File: src/rtl/add_pkg.sv
// Shared constants and elaboration-time parameter check for the pipelined adder.
package add_pkg;

  localparam logic ADD_MODE = 1'b0;
  localparam logic SUB_MODE = 1'b1;

  function automatic bit params_ok(input int unsigned width, input int unsigned chunk);
    return (chunk >= 1) && (width >= chunk) && ((width % chunk) == 0);
  endfunction

endpackage

File: src/rtl/add_chunk.sv
// CHUNK-wide ripple-carry chain of full adders; also exposes the carry into its MSB.
module add_chunk #(
  parameter int unsigned CHUNK = 4
) (
  input  logic [CHUNK-1:0] a,
  input  logic [CHUNK-1:0] b,
  input  logic             ci,
  output logic [CHUNK-1:0] s,
  output logic             co,
  output logic             cmsb
);

  logic [CHUNK:0] c;

  assign c[0] = ci;

  for (genvar i = 0; i < CHUNK; i++) begin : g_fa
    fa u_fa (
      .a  (a[i]),
      .b  (b[i]),
      .ci (c[i]),
      .s  (s[i]),
      .co (c[i+1])
    );
  end

  assign co   = c[CHUNK];
  assign cmsb = c[CHUNK-1];

endmodule

File: src/rtl/fa.sv
// Single-bit full adder cell.
module fa (
  input  logic a,
  input  logic b,
  input  logic ci,
  output logic s,
  output logic co
);

  assign s  = a ^ b ^ ci;
  assign co = (a & b) | (ci & (a ^ b));

endmodule

File: src/rtl/add_pipe.sv
// Pipelined add/subtract: one CHUNK-bit ripple stage per register, valid/ready per stage.
module add_pipe
  import add_pkg::*;
#(
  parameter int unsigned WIDTH = 16,
  parameter int unsigned CHUNK = 4
) (
  input  logic             clk,
  input  logic             rst,
  input  logic             in_valid,
  output logic             in_ready,
  input  logic [WIDTH-1:0] a,
  input  logic [WIDTH-1:0] b,
  input  logic             ci,
  input  logic             sub,
  output logic             out_valid,
  input  logic             out_ready,
  output logic [WIDTH-1:0] s,
  output logic             co,
  output logic             ovf
);

  localparam int unsigned STAGES = WIDTH / CHUNK;

  if (!params_ok(WIDTH, CHUNK)) begin : g_param_err
    $error("add_pipe: WIDTH must be a non-zero multiple of CHUNK");
  end

  logic [STAGES-1:0] vld;
  logic [STAGES:0]   rdy;

  always_comb begin
    rdy         = '0;
    rdy[STAGES] = out_ready;
    for (int unsigned i = 0; i < STAGES; i++) begin
      rdy[STAGES-1-i] = !vld[STAGES-1-i] || rdy[STAGES-i];
    end
  end

  assign in_ready = rdy[0];

  // Stage k holds only the operand bits above its chunk, so its operand
  // registers shrink by CHUNK per stage and the last stage has none.
  for (genvar k = 0; k < STAGES; k++) begin : g_st
    localparam int unsigned WIN = WIDTH - CHUNK * k;

    logic [WIN-1:0]   a_in;
    logic [WIN-1:0]   bn_in;
    logic             c_in;
    logic             v_in;
    logic [WIDTH-1:0] res_in;
    logic [CHUNK-1:0] sum;
    logic             cout;
    logic             cmsb;
    logic [WIDTH-1:0] res_d;

    logic             valid_q;
    logic             carry_q;
    logic [WIDTH-1:0] res_q;

    if (k == 0) begin : g_src
      assign a_in   = a;
      assign bn_in  = (sub == SUB_MODE) ? ~b  : b;
      assign c_in   = (sub == SUB_MODE) ? ~ci : ci;
      assign v_in   = in_valid;
      assign res_in = '0;
    end else begin : g_src
      assign a_in   = g_st[k-1].g_op.a_q;
      assign bn_in  = g_st[k-1].g_op.bn_q;
      assign c_in   = g_st[k-1].carry_q;
      assign v_in   = g_st[k-1].valid_q;
      assign res_in = g_st[k-1].res_q;
    end

    add_chunk #(.CHUNK(CHUNK)) u_chunk (
      .a    (a_in[CHUNK-1:0]),
      .b    (bn_in[CHUNK-1:0]),
      .ci   (c_in),
      .s    (sum),
      .co   (cout),
      .cmsb (cmsb)
    );

    assign res_d  = res_in | (WIDTH'(sum) << (CHUNK * k));
    assign vld[k] = valid_q;

    always_ff @(posedge clk or posedge rst) begin
      if (rst) begin
        valid_q <= 1'b0;
        carry_q <= 1'b0;
        res_q   <= '0;
      end else if (rdy[k]) begin
        valid_q <= v_in;
        carry_q <= cout;
        res_q   <= res_d;
      end
    end

    if (k < STAGES - 1) begin : g_op
      logic [WIN-CHUNK-1:0] a_q;
      logic [WIN-CHUNK-1:0] bn_q;
      logic                 cmsb_unused;

      assign cmsb_unused = cmsb;

      always_ff @(posedge clk or posedge rst) begin
        if (rst) begin
          a_q  <= '0;
          bn_q <= '0;
        end else if (rdy[k]) begin
          a_q  <= a_in[WIN-1:CHUNK];
          bn_q <= bn_in[WIN-1:CHUNK];
        end
      end
    end else begin : g_last
      logic ovf_q;

      always_ff @(posedge clk or posedge rst) begin
        if (rst) begin
          ovf_q <= 1'b0;
        end else if (rdy[k]) begin
          ovf_q <= cmsb ^ cout;
        end
      end
    end
  end

  assign out_valid = g_st[STAGES-1].valid_q;
  assign s         = g_st[STAGES-1].res_q;
  assign co        = g_st[STAGES-1].carry_q;
  assign ovf       = g_st[STAGES-1].g_last.ovf_q;

endmodule

File: config.mk
export PLATFORM = ihp-sg13g2
export DESIGN_NAME = add_pipe
export DESIGN_NICKNAME = d
export VERILOG_FILES = /design/src/rtl/add_pkg.sv /design/src/rtl/add_chunk.sv /design/src/rtl/fa.sv /design/src/rtl/add_pipe.sv
export SDC_FILE = /design/constraint.sdc
export NUM_CORES = 1
export LEC_CHECK = 0
export BUFFER_PORTS_ARGS = -buffer_cell sg13g2_buf_4
export CAP_MARGIN = 30
export CORE_MARGIN = 17
export CORE_UTILIZATION = 56
export DETAILED_ROUTE_END_ITERATION = 8
export HOLD_SLACK_MARGIN = 0.05
export PLACE_DENSITY = 0.8
export SLEW_MARGIN = 25
export SYNTH_ARGS = -nofsm -noshare
export SYNTH_HDL_FRONTEND = slang
export SYNTH_SLANG_ARGS = --single-unit
File: constraint.sdc
create_clock -name clk -period 4.1 [get_ports clk]
set_clock_uncertainty 0.2 [all_clocks]
set_input_delay 0.82 -clock clk [delete_from_list [all_inputs] [get_ports clk]]
set_output_delay 0.82 -clock clk [all_outputs]
set_load 0.005 [all_outputs]
File: ihp-sg13g2_excerpts/config.mk
# Some lines of ihp-sg13g2/config.mk
# The design's config.mk overrides what is set with ?=.
export DONT_USE_CELLS += \
sg13g2_lgcp_1 \
sg13g2_sighold \
sg13g2_slgcp_1 \
sg13g2_dfrbp_2
export MIN_ROUTING_LAYER    ?= Metal2
export MAX_ROUTING_LAYER    ?= Metal5
File: ihp-sg13g2_excerpts/tech.lef
# Some lines of ihp-sg13g2/lef/sg13g2_tech.lef
LAYER Metal1
  TYPE ROUTING ;
  DIRECTION HORIZONTAL ;
  PITCH 0.42 ;
  WIDTH 0.16 ;
END Metal1
LAYER Metal2
  TYPE ROUTING ;
  DIRECTION VERTICAL ;
  PITCH 0.48 ;
  WIDTH 0.20 ;
END Metal2
LAYER Metal3
  TYPE ROUTING ;
  DIRECTION HORIZONTAL ;
  PITCH 0.42 ;
  WIDTH 0.20 ;
END Metal3
LAYER Metal4
  TYPE ROUTING ;
  DIRECTION VERTICAL ;
  PITCH 0.48 ;
  WIDTH 0.20 ;
END Metal4
LAYER Metal5
  TYPE ROUTING ;
  DIRECTION HORIZONTAL ;
  PITCH 0.42 ;
  WIDTH 0.20 ;
END Metal5
# Some lines of ihp-sg13g2/lef/sg13g2_stdcell.lef
SITE CoreSite
  CLASS CORE ;
  SIZE 0.48 BY 3.78 ;
END CoreSite
File: ihp-sg13g2_excerpts/setRC.tcl
# Some lines of ihp-sg13g2/setRC.tcl
# kohm/um and pF/um, for estimates until the routed wires are extracted.
set_layer_rc -layer Metal2 -resistance 2.53519E-03 -capacitance 1.69121E-04
set_layer_rc -layer Metal3 -resistance 1.54329E-03 -capacitance 1.82832E-04
set_layer_rc -layer Metal4 -resistance 6.31424E-04 -capacitance 1.66454E-04
set_layer_rc -layer Metal5 -resistance 6.84051E-04 -capacitance 8.57431E-05
set_wire_rc -signal -resistance 2.07259E-03 -capacitance 1.73072E-04
set_wire_rc -clock -resistance 2.48603E-03 -capacitance 1.44812E-04
File: ihp-sg13g2_excerpts/cells.lib
/* Excerpt of the cell library that the flow read, with its values unchanged. Cells: for some kinds
   of gate, the type with the most instances after synthesis of the first run. It also covers part
   of the worst setup path after synthesis of the first run. Delay tables are given for some arcs of
   that path. Further tables are examples, with their first few index points only. Other cells,
   attributes and tables are omitted. */
/* ihp-sg13g2/lib/sg13g2_stdcell_typ_1p20V_25C.lib */
library (sg13g2_stdcell_typ_1p20V_25C) {
  delay_model : table_lookup;
  capacitive_load_unit (1,pf);
  leakage_power_unit : "1pW";
  time_unit : "1ns";
  voltage_unit : "1V";
  nom_temperature : 25;
  nom_voltage : 1.2;
  operating_conditions (sg13g2_stdcell_typ_1p20V_25C) {
    process : 1;
    temperature : 25;
    voltage : 1.2;
  }
  power_lut_template (POWER_7x7ds1) {
    variable_1 : input_transition_time;
    variable_2 : total_output_net_capacitance;
  }
  lu_table_template (TIMING_DELAY_7x7ds1) {
    variable_1 : input_net_transition;
    variable_2 : total_output_net_capacitance;
  }
  power_lut_template (passive_POWER_7x1ds1) {
    variable_1 : input_transition_time;
  }
  cell (sg13g2_buf_4) {
    area : 14.5152;
    pin (X) {
      direction : "output";
      function : "A";
      timing () {
        related_pin : "A";
        timing_sense : positive_unate;
        timing_type : combinational;
        cell_fall (TIMING_DELAY_7x7ds1) {
          index_1 ("0.0186, 0.0966, 0.174, 0.3294, 0.6408, 1.263, 2.5074");
          index_2 ("0.001, 0.0936, 0.156, 0.2592, 0.432, 0.72, 1.2");
          values ( \
            "0.0624446, 0.126646, 0.162059, 0.219971, 0.3164, 0.47678, 0.744084", \
            "0.0998451, 0.165055, 0.200625, 0.258456, 0.354944, 0.515315, 0.782426", \
            "0.124525, 0.191821, 0.227359, 0.285247, 0.381483, 0.541902, 0.809068", \
            "0.159644, 0.231784, 0.267445, 0.325087, 0.421314, 0.581694, 0.848629", \
            "0.206049, 0.287523, 0.324136, 0.381138, 0.476863, 0.636349, 0.903047", \
            "0.260422, 0.356317, 0.393672, 0.451581, 0.546171, 0.704788, 0.970741", \
            "0.316414, 0.433542, 0.476436, 0.536923, 0.632485, 0.792146, 1.05667" \
          );
        }
      }
    }
    pin (A) {
      direction : "input";
      capacitance : 0.00370215;
    }
  }
  cell (sg13g2_dfrbpq_1) {
    area : 48.9888;
    cell_leakage_power : 510.516;
    pin (Q) {
      direction : "output";
      function : "IQ";
    }
    pin (CLK) {
      direction : "input";
      capacitance : 0.00276968;
      internal_power () {
        rise_power (passive_POWER_7x1ds1) {
          index_1 ("0.0186, 0.0966, 0.174");
          values ( \
            "0.0110468, 0.0106605, 0.0106869" \
          );
        }
      }
    }
    pin (D) {
      direction : "input";
      capacitance : 0.00141962;
    }
    pin (RESET_B) {
      direction : "input";
      capacitance : 0.00508666;
    }
    ff (IQ,IQN) {
      clear : "RESET_B'";
      clocked_on : "CLK";
      next_state : "D";
    }
  }
  cell (sg13g2_inv_2) {
    area : 7.2576;
    pin (Y) {
      direction : "output";
      function : "!(A)";
      timing () {
        related_pin : "A";
        timing_sense : negative_unate;
        timing_type : combinational;
        cell_fall (TIMING_DELAY_7x7ds1) {
          index_1 ("0.0186, 0.0966, 0.174, 0.3294, 0.6408, 1.263, 2.5074");
          index_2 ("0.001, 0.0468, 0.078, 0.1296, 0.216, 0.36, 0.6");
          values ( \
            "0.0173028, 0.0716669, 0.106156, 0.163123, 0.258475, 0.417396, 0.68226", \
            "0.0342181, 0.117249, 0.15504, 0.213225, 0.308645, 0.46743, 0.732307", \
            "0.0429622, 0.15119, 0.195612, 0.259395, 0.357625, 0.516723, 0.781222", \
            "0.0539328, 0.201876, 0.259013, 0.336465, 0.4471, 0.613105, 0.878538", \
            "0.0687964, 0.27678, 0.354385, 0.456963, 0.594909, 0.787725, 1.07158", \
            "0.0883517, 0.380479, 0.491683, 0.632519, 0.819937, 1.06572, 1.40555", \
            "0.113438, 0.515765, 0.676644, 0.88139, 1.14059, 1.48104, 1.92428" \
          );
        }
      }
    }
    pin (A) {
      direction : "input";
      capacitance : 0.00567488;
    }
  }
  cell (sg13g2_mux2_1) {
    area : 18.144;
    cell_leakage_power : 246.339;
    pin (X) {
      direction : "output";
      function : "(!S*A0)+(S*A1)";
      internal_power () {
        related_pin : "S";
        rise_power (POWER_7x7ds1) {
          index_1 ("0.0186, 0.0966");
          index_2 ("0.001, 0.0234, 0.039");
          values ( \
            "0.00907677, 0.00945737, 0.00948487", \
            "0.00898543, 0.00934673, 0.00940513" \
          );
        }
      }
    }
    pin (A0) {
      direction : "input";
      capacitance : 0.00278055;
    }
    pin (A1) {
      direction : "input";
      capacitance : 0.00288461;
    }
    pin (S) {
      direction : "input";
      capacitance : 0.00505031;
    }
  }
  cell (sg13g2_nand2_1) {
    area : 7.2576;
    cell_leakage_power : 81.2456;
    pin (Y) {
      direction : "output";
      function : "!(A*B)";
    }
    pin (A) {
      direction : "input";
      capacitance : 0.00288593;
    }
    pin (B) {
      direction : "input";
      capacitance : 0.00297812;
    }
  }
  cell (sg13g2_o21ai_1) {
    area : 9.072;
    cell_leakage_power : 126.64;
    pin (Y) {
      direction : "output";
      function : "!((A1+A2)*B1)";
    }
    pin (A1) {
      direction : "input";
      capacitance : 0.00337155;
    }
    pin (A2) {
      direction : "input";
      capacitance : 0.0033406;
    }
    pin (B1) {
      direction : "input";
      capacitance : 0.00320963;
    }
  }
  cell (sg13g2_xnor2_1) {
    area : 14.5152;
    cell_leakage_power : 194.767;
    pin (Y) {
      direction : "output";
      function : "!(A^B)";
    }
    pin (A) {
      direction : "input";
      capacitance : 0.00562179;
    }
    pin (B) {
      direction : "input";
      capacitance : 0.00508831;
    }
  }
}
### The excerpt's cells in the synthesized netlist of the first run

Cells by type
* dfrbpq_1: count 97, total area 4751.9 um^2
* mux2_1: count 62, total area 1124.9 um^2
* xnor2_1: count 34, total area 493.5 um^2
* o21ai_1: count 34, total area 308.4 um^2
* nand2_1: count 34, total area 246.8 um^2
* buf_4: count 3, total area 43.5 um^2
* inv_2: count 1, total area 7.3 um^2
* types not in the excerpt (21): count 111, total area 1041.4 um^2
* all cells: count 376, total area 8017.7 um^2

### Cell delays on the worst setup path before layout of the first run

Ideal clock, no wire load.

* path type: input port to output port
* input arrival: 0.8200 ns

Arcs
* nand3b_1: pins A_N->Y, transitions fall->fall, input slew 0.0000 ns, output load 0.0026 pF, arc delay 0.0783 ns, output arrival 0.8983 ns
* buf_2: pins A->X, transitions fall->fall, input slew 0.0539 ns, output load 0.0249 pF, arc delay 0.1099 ns, output arrival 1.0083 ns
* nor2_2: pins B->Y, transitions fall->rise, input slew 0.0511 ns, output load 0.0125 pF, arc delay 0.0774 ns, output arrival 1.0857 ns
* and2_1: pins B->X, transitions rise->rise, input slew 0.0735 ns, output load 0.0039 pF, arc delay 0.1015 ns, output arrival 1.1872 ns
* buf_4: pins A->X, transitions rise->rise, input slew 0.0309 ns, output load 0.0328 pF, arc delay 0.1035 ns, output arrival 1.2906 ns
* inv_2: pins A->Y, transitions rise->fall, input slew 0.0497 ns, output load 0.0128 pF, arc delay 0.0410 ns, output arrival 1.3317 ns
* buf_4: pins A->X, transitions fall->fall, input slew 0.0308 ns, output load 0.0357 pF, arc delay 0.0924 ns, output arrival 1.4241 ns

* arrival: 1.4241 ns
* required time: 3.0800 ns
* path slack: 1.6559 ns

==> results.py, run 1 <==
metrics = {
    "outcome": {
        "status": "finished, violations left",
        "violations": "fanout limit",
    },
    "power_and_ir_drop": {
        "power_per_cell_area_mw_per_mm2": 288.4,
        "clkPwrFrac": 0.196,
        "pwr-share-comb": 0.170,
        "seqPwrFrac": 0.633,
        "swShare": 0.1857,
        "p_leak_nw": 352.5,
        "irDropWorstVdd_mv": 5.249,
        "internal-power_mw": 2.214,
        "net_switching_power_uw": 505.0,
    },
    "routing": {
        "drt-pass1-iter-count": 4,
        "total_routed_wirelength_mm": 10.86,
        "route.top_layer_used": "Metal4",
        "metal4WireLength_um": 111,
        "drt_iter0_drc": 128,
        "drc": 0,
        "metal3WireLength_mm": 4.830,
        "drt-vias-per-instance": 5.643,
        "ant_nets": 0,
        "routed_length_on_metal2_mm": 5.915,
        "detail_route.wl_per_cell_um": 22.43,
        "detailroute.via_count": 2731,
    },
    "sta": {
        "minimum_period_implied_by_the_final_worst_setup_slack_ps": 2853,
        "worst_case_hold_slack_ps": 83.03,
        "finalSetupViolCount": 0,
        "post-route-period-util": 0.6959,
        "setup_total_negative_slack_ps": 0,
        "setup_repair_after_global_routing_missed_its_margin": "false",
        "max_slew_violation_count": 0,
        "slew_headroom": 0.8930,
        "fmax_mhz": 350.5,
        "pins_over_their_fanout_limit": 1,
        "tightest_slew_ps": 268.3,
        "finalHoldViolCount": 0,
    },
    "setup_path": {
        "crit_type": "input pin to output port",
        "critical_path.endpoint_type": "output port",
        "timing.critical_path.required_ps": 3080,
        "cp_max_fo": 8,
        "crit_path_start_kind": "input pin",
        "cp_data_arrival_time_ps": 1830,
    },
    "logic_synthesis": {
        "synth_top_area_cell": "dfrbpq_1",
        "synth_cells": 376,
        "share_of_yosys_cell_area_claimed_by_the_top_area_cell_type": 0.5927,
        "seq_area_frac_synth": 0.5927,
        "synth_area_per_cell_um2": 21.32,
        "number_of_flip_flops_and_latches_in_the_synthesized_netlist": 97,
        "top_area_cells_in_the_synthesized_netlist": "dfrbpq_1 59%, mux2_1 14%, xnor2_1 6.2%",
        "ys_types": 28,
        "netlist_area_mm2": 0.008018,
        "yosys_warnings": 1,
        "synthesis.nets": 414,
    },
    "place": {
        "placedCellCount": 452,
        "placement.cell_area_mm2": 0.008956,
        "place_congestion": 0.5187,
        "detailed_place_hpwl_mm": 8.659,
        "portBuffers": 57,
    },
    "cells_and_area": {
        "antenna_cells": 0,
        "layout-area-overhead-vs-synth_pct": 17.61,
        "finalCoreUtilization": 0.6760,
        "final_cell_area_mm2": 0.009429,
        "finalNonFillerCells": 484,
        "final_layout_net_count": 509,
        "final_layout_size_suffix_gt1_frac": 0.1570,
    },
    "global_route": {
        "grtUsageTotal": 0.06746,
        "grt_first_pass_wirelength_mm": 18.33,
        "first_global_vias": 2989,
        "grt.overflow.total": 0,
        "grt_antenna_before_repair": 0,
        "grt_max_degree": 17,
    },
    "clock_tree": {
        "clock_sinks": 97,
        "root_buffer": "buf_4",
        "holdBufCountCts": 0,
        "clkSlewWorstSetupHoldPaths_ps": 40,
        "cts_made_buffers": 17,
        "worst_skew_pair.late_latency_ps": 330,
        "cts_tree": "done",
        "cts.repair_timing.setup_buffer_count": 0,
        "cts_htree_levels": 4,
        "cts-root-to-sink-buffers": 2,
        "cts_resized": 0,
    },
    "floorplan": {
        "die_w_um": 153.7,
        "fp-row-count": 31,
        "start_util": 0.5748,
        "taps": 0,
        "num_io_pins": 58,
        "coreArea_mm2": 0.01395,
        "dieArea_mm2": 0.02361,
        "floorplan.die.height_um": 153.7,
    },
    "min_path": {
        "hp-class": "flip-flop to flip-flop",
    },
    "job": {
        "max_cap_viol_count": 0,
    },
}
[synthesized netlist by cell type (all sizes together)]
cell	n
a21o	2
or2	5
or3	1
a21oi	18
xnor2	34
nand2b	8
nand4	2
nor2	20
a22oi	3
a221oi	1
and2	7
and3	1
nand3	2
inv	6
buf	15
mux2	62
nor3	3
nor2b	6
dfrbpq	97
xor2	11
nor4	1
nand2	34
o21ai	34
nand3b	3
[per-stage QoR]
stage          total power, mW  setup slack [ps]
5_1_grt                  2.849              1131
2_1_floorplan            2.010              1201
6_report                 2.720              1247
3_3_place_gp             2.193              1303
3_5_place_dp             2.212              1247
4_1_cts                  2.747              1239
[power groups by stage]
stage | sequential [mW] | clock [mW] | combinational (mW)
after floorplan | 1.71 | 0 | 0.300
after global placement | 1.73 | 0 | 0.459
after detailed placement | 1.74 | 0 | 0.469
after CTS | 1.73 | 0.546 | 0.472
after global routing | 1.75 | 0.583 | 0.515
final | 1.72 | 0.534 | 0.463
[layout by cell type, fill, tap and decap left out, types with 2 or more instances in the layout]
cell type	n
nand2b_1	8
nor2_1	19
nand4_1	2
o21ai_1	34
xnor2_1	34
nor3_1	3
buf_4	58
buf_8	16
or2_1	5
nand3_1	2
nand2_1	34
dfrbpq_1	97
xor2_1	11
a21oi_1	18
inv_1	20
a22oi_1	3
a21o_1	2
nor2b_1	6
buf_1	34
and2_1	7
nand3b_1	3
mux2_1	62
[critical path: stages]
cell and delay (ps):
buf_4 60, nand3b_1 260, nor2_2 210, and2_1 220
inv_2 150, buf_4 110
[cell families after synthesis]
family | synth area share
DFF | 0.5927
and+or+nand+nor | 0.09640
muxes | 0.1403
AOI/OAI and AO/OA | 0.06788
xor gates and xnor gates | 0.08147
buffers and inverters | 0.02127
[flip-flops by register name (all words and copies together), names as in the netlist]
register,count
s,16
g_st.valid_q,3
g_st.g_op.a_q,24
g_st.carry_q,3
co,1
g_st.res_q,24
g_st.g_op.bn_q,24
ovf,1
out_valid,1
[cell type report]
type / count / area, µm²
fill: 637 / 4520
clock inverter: 15 / 81.65
sequential: 97 / 4752
clock buffer: 17 / 391.9
timing repair buffer: 91 / 1074
multi-input combinational: 258 / 3095
inverter: 6 / 34.47
[metal layers]
metal | global-route usage | vias to the layer above
Metal2 | 0.1692 | 1149
Metal5 | 0 | -
Metal1 | - | 1565
Metal3 | 0.1078 | 17
Metal4 | 0 | 0
[worst paths after layout]
check / from / slack (ps) / end / depth (start not counted)
min in group asynchronous: rst / 580 / g_st[1].res_q[1] / 2
setup / recovery: out_ready / 1250 / in_ready / 6
setup reg to reg: out_valid / 2190 / g_st[0].g_op.a_q[5] / 7
max in group asynchronous: rst / 2290 / g_st[1].g_op.bn_q[4] / 6
hold reg to reg: s[12] / 80 / s[12] / 2
hold / removal: s[12] / 80 / s[12] / 2
(Power assumes the default switching activity.)
==> run 2, diff against run 1 <==
--- a/config.mk
+++ b/config.mk
@@ -5,13 +5,14 @@
 export SDC_FILE = /design/constraint.sdc
 export NUM_CORES = 1
 export LEC_CHECK = 0
+export ABC_AREA = 1
 export BUFFER_PORTS_ARGS = -buffer_cell sg13g2_buf_4
 export CAP_MARGIN = 30
 export CORE_MARGIN = 17
-export CORE_UTILIZATION = 56
+export CORE_UTILIZATION = 52
 export DETAILED_ROUTE_END_ITERATION = 8
 export HOLD_SLACK_MARGIN = 0.05
-export PLACE_DENSITY = 0.8
+export PLACE_DENSITY = 0.78
 export SLEW_MARGIN = 25
 export SYNTH_ARGS = -nofsm -noshare
 export SYNTH_HDL_FRONTEND = slang
==> constraint.sdc (replaced) <==
create_clock -name clk -period 2.46 [get_ports clk]
set_clock_uncertainty 0.2 [all_clocks]
set_input_delay 0.492 -clock clk [delete_from_list [all_inputs] [get_ports clk]]
set_output_delay 0.492 -clock clk [all_outputs]
set_load 0.005 [all_outputs]
==> run 2 against run 1 <==
The flow still finishes with violations (fanout limit); synthesized cell count is 13% higher; die area up 4.2%; non-clock buffer count grew 5; cell area down 1.8%; combinational power is 62% higher; first-iteration DRC count fell by 23%; routed wire length is essentially flat; area after synthesis fell by 2.1%; global-route usage decreased by 0.35 points; largest cell class unchanged.
==> results.py, run 2 <==
metrics = {
    "place": {
        "placement.cell_area_mm2": 0.008782,
        "portBuffers": 57,
        "place_congestion": 0.4914,
        "detailed_place_hpwl_mm": 8.696,
    },
    "floorplan": {
        "coreArea_mm2": 0.01481,
        "taps": 0,
        "fp-row-count": 32,
        "dieArea_mm2": 0.02461,
        "num_io_pins": 58,
        "floorplan.die.height_um": 156.9,
        "start_util": 0.5301,
        "die_w_um": 156.9,
    },
    "sta": {
        "setup_total_negative_slack_ps": 0,
        "worst_case_hold_slack_ps": 92.56,
        "minimum_period_implied_by_the_final_worst_setup_slack_ps": 2119,
        "finalSetupViolCount": 0,
        "finalHoldViolCount": 0,
        "setup_repair_after_global_routing_missed_its_margin": "false",
        "pins_over_their_fanout_limit": 1,
        "fmax_mhz": 471.9,
        "slew_headroom": 0.9089,
        "post-route-period-util": 0.8614,
        "max_slew_violation_count": 0,
        "tightest_slew_ps": 228.5,
    },
    "job": {
        "max_cap_viol_count": 0,
    },
    "clock_tree": {
        "clock_sinks": 97,
        "cts_made_buffers": 17,
        "cts_htree_levels": 4,
        "holdBufCountCts": 0,
        "cts_resized": 0,
        "clkSlewWorstSetupHoldPaths_ps": 40,
        "cts_tree": "done",
        "root_buffer": "buf_4",
        "worst_skew_pair.late_latency_ps": 340,
        "cts-root-to-sink-buffers": 2,
        "cts.repair_timing.setup_buffer_count": 0,
    },
    "cells_and_area": {
        "antenna_cells": 0,
        "final_layout_size_suffix_gt1_frac": 0.1586,
        "finalCoreUtilization": 0.6251,
        "layout-area-overhead-vs-synth_pct": 17.91,
        "layout_common_cells": "97 x dfrbpq_1, 80 x nand2_1, 58 x buf_4, 50 x inv_1, 41 x o21ai_1",
        "final_cell_area_mm2": 0.009255,
        "final_layout_net_count": 561,
        "top_flop_regs": "g_st.g_op.a_q x24, g_st.g_op.bn_q x24, g_st.res_q x24",
        "layout.cells.most_common": "dfrbpq_1",
        "final.fill_count": 715,
    },
    "logic_synthesis": {
        "synth_top_area_cell": "dfrbpq_1",
        "yosys_warnings": 1,
        "synth_cells": 425,
        "number_of_flip_flops_and_latches_in_the_synthesized_netlist": 97,
        "ys_types": 23,
        "top_area_cells_in_the_synthesized_netlist": "dfrbpq_1 61%, nand2_1 7.4%, mux2_1 5.1%",
        "seq_area_frac_synth": 0.6054,
        "netlist_area_mm2": 0.007849,
        "synth_area_per_cell_um2": 18.47,
        "synth_top_flop_cell": "dfrbpq_1",
        "synthesis.nets": 463,
        "share_of_yosys_cell_area_claimed_by_the_top_area_cell_type": 0.6054,
        "synth.most_common_cell": "dfrbpq_1",
        "synthTopCellsByCount": "97 x dfrbpq_1, 80 x nand2_1, 41 x o21ai_1",
    },
    "min_path": {
        "hp-class": "flip-flop to flip-flop",
    },
    "routing": {
        "drt-vias-per-instance": 5.390,
        "detail_route.wl_per_cell_um": 20.25,
        "ant_nets": 0,
        "detailroute.via_count": 2889,
        "metal3WireLength_mm": 4.684,
        "routed_length_on_metal2_mm": 6.095,
        "drc": 0,
        "total_routed_wirelength_mm": 10.85,
        "drt-pass1-iter-count": 4,
        "drt_iter0_drc": 99,
        "metal4WireLength_um": 71,
    },
    "setup_path": {
        "cp_max_fo": 8,
        "cp_data_arrival_time_ps": 1430,
        "critical_path.endpoint_type": "output port",
        "setup.reg_to_reg.worst_slack_ps": 570,
        "timing.critical_path.required_ps": 1770,
        "crit_type": "flip-flop to output port",
        "crit_path_start_kind": "flip-flop",
    },
    "global_route": {
        "grtUsageTotal": 0.06391,
        "first_global_vias": 3121,
        "grt_antenna_before_repair": 0,
        "grt_first_pass_wirelength_mm": 18.04,
        "grt_max_degree": 17,
        "grt.overflow.total": 0,
    },
    "power_and_ir_drop": {
        "irDropWorstVdd_mv": 9.491,
        "p_leak_nw": 415.2,
        "power_per_cell_area_mw_per_mm2": 481.0,
    },
    "outcome": {
        "violations": "fanout limit",
        "status": "finished, violations left",
    },
}
==> run 2: changes by cell type after synthesis, sizes merged, moves of 5 or more <==
cell    delta
a21oi     +12
and2       -7
inv       +34
mux2      -40
nand2     +46
nand2b     -5
nand3      +8
nor2      +17
o21ai      +7
or2        -5
xnor2      -9
==> run 2: cell families after synthesis <==
family	count (synthesis)	share of synthesized area
buffers and inverters	57	0.05271
DFF	97	0.6054
xor gates and xnor gates	39	0.07212
and+or+nand+nor	135	0.1308
muxes	22	0.05086
AOI/OAI and AO/OA	75	0.08806
==> run 2: cell type report <==
class / instances / area [µm²] / share of cell area
inverters: 40 / 230.4 / 0.02490
clock inverters: 15 / 81.65 / 0.008822
clock buffers: 17 / 391.9 / 0.04234
multi-input cells: 271 / 2684 / 0.2899
repair buffers: 96 / 1116 / 0.1206
flip-flops and latches: 97 / 4752 / 0.5134
==> run 2: worst max-delay path, cell delays in order, from the launching register on <==
cell and delay, ps:
dfrbpq_1 180, nor2b_1 180, inv_4 50, nor2_2 90
inv_2 50, nor2_2 150, inv_2 100, nor2_2 140
inv_2 60, buf_4 80
==> run 2: power by group <==
group          switching [mW]  internal, mW
combinational           0.344         0.404
clock                   0.375         0.509
sequential              0.148          2.67
total                   0.867          3.58
==> run 2: worst paths after layout <==
check,start,end,depth (start not counted)
max,out_valid,in_ready,9
min,g_st[1].res_q[1],g_st[1].res_q[1],2
max reg2reg,out_valid,g_st[0].g_op.bn_q[4],12
min reg2reg,g_st[1].res_q[1],g_st[1].res_q[1],2
max in group asynchronous,rst,g_st[1].g_op.bn_q[3],5
min in group asynchronous,rst,s[7],2
==> run 2: through the flow <==
stage	std cells	setup slack, ps	total power [mW]
floorplan	425	502.0	3.284
global placement	504	322.1	3.563
detailed placement	504	258.4	3.601
CTS	536	318.4	4.493
global route	536	179.8	4.675
finish	536	341.0	4.452
==> run 2: per-layer routing <==
layer	GRT usage	vias to the layer above	part of all wire
Metal5	0	-	0
Metal4	0	0	0.0065
Metal3	0.1015	24	0.43
Metal2	0.1606	1210	0.56
Metal1	-	1655	-
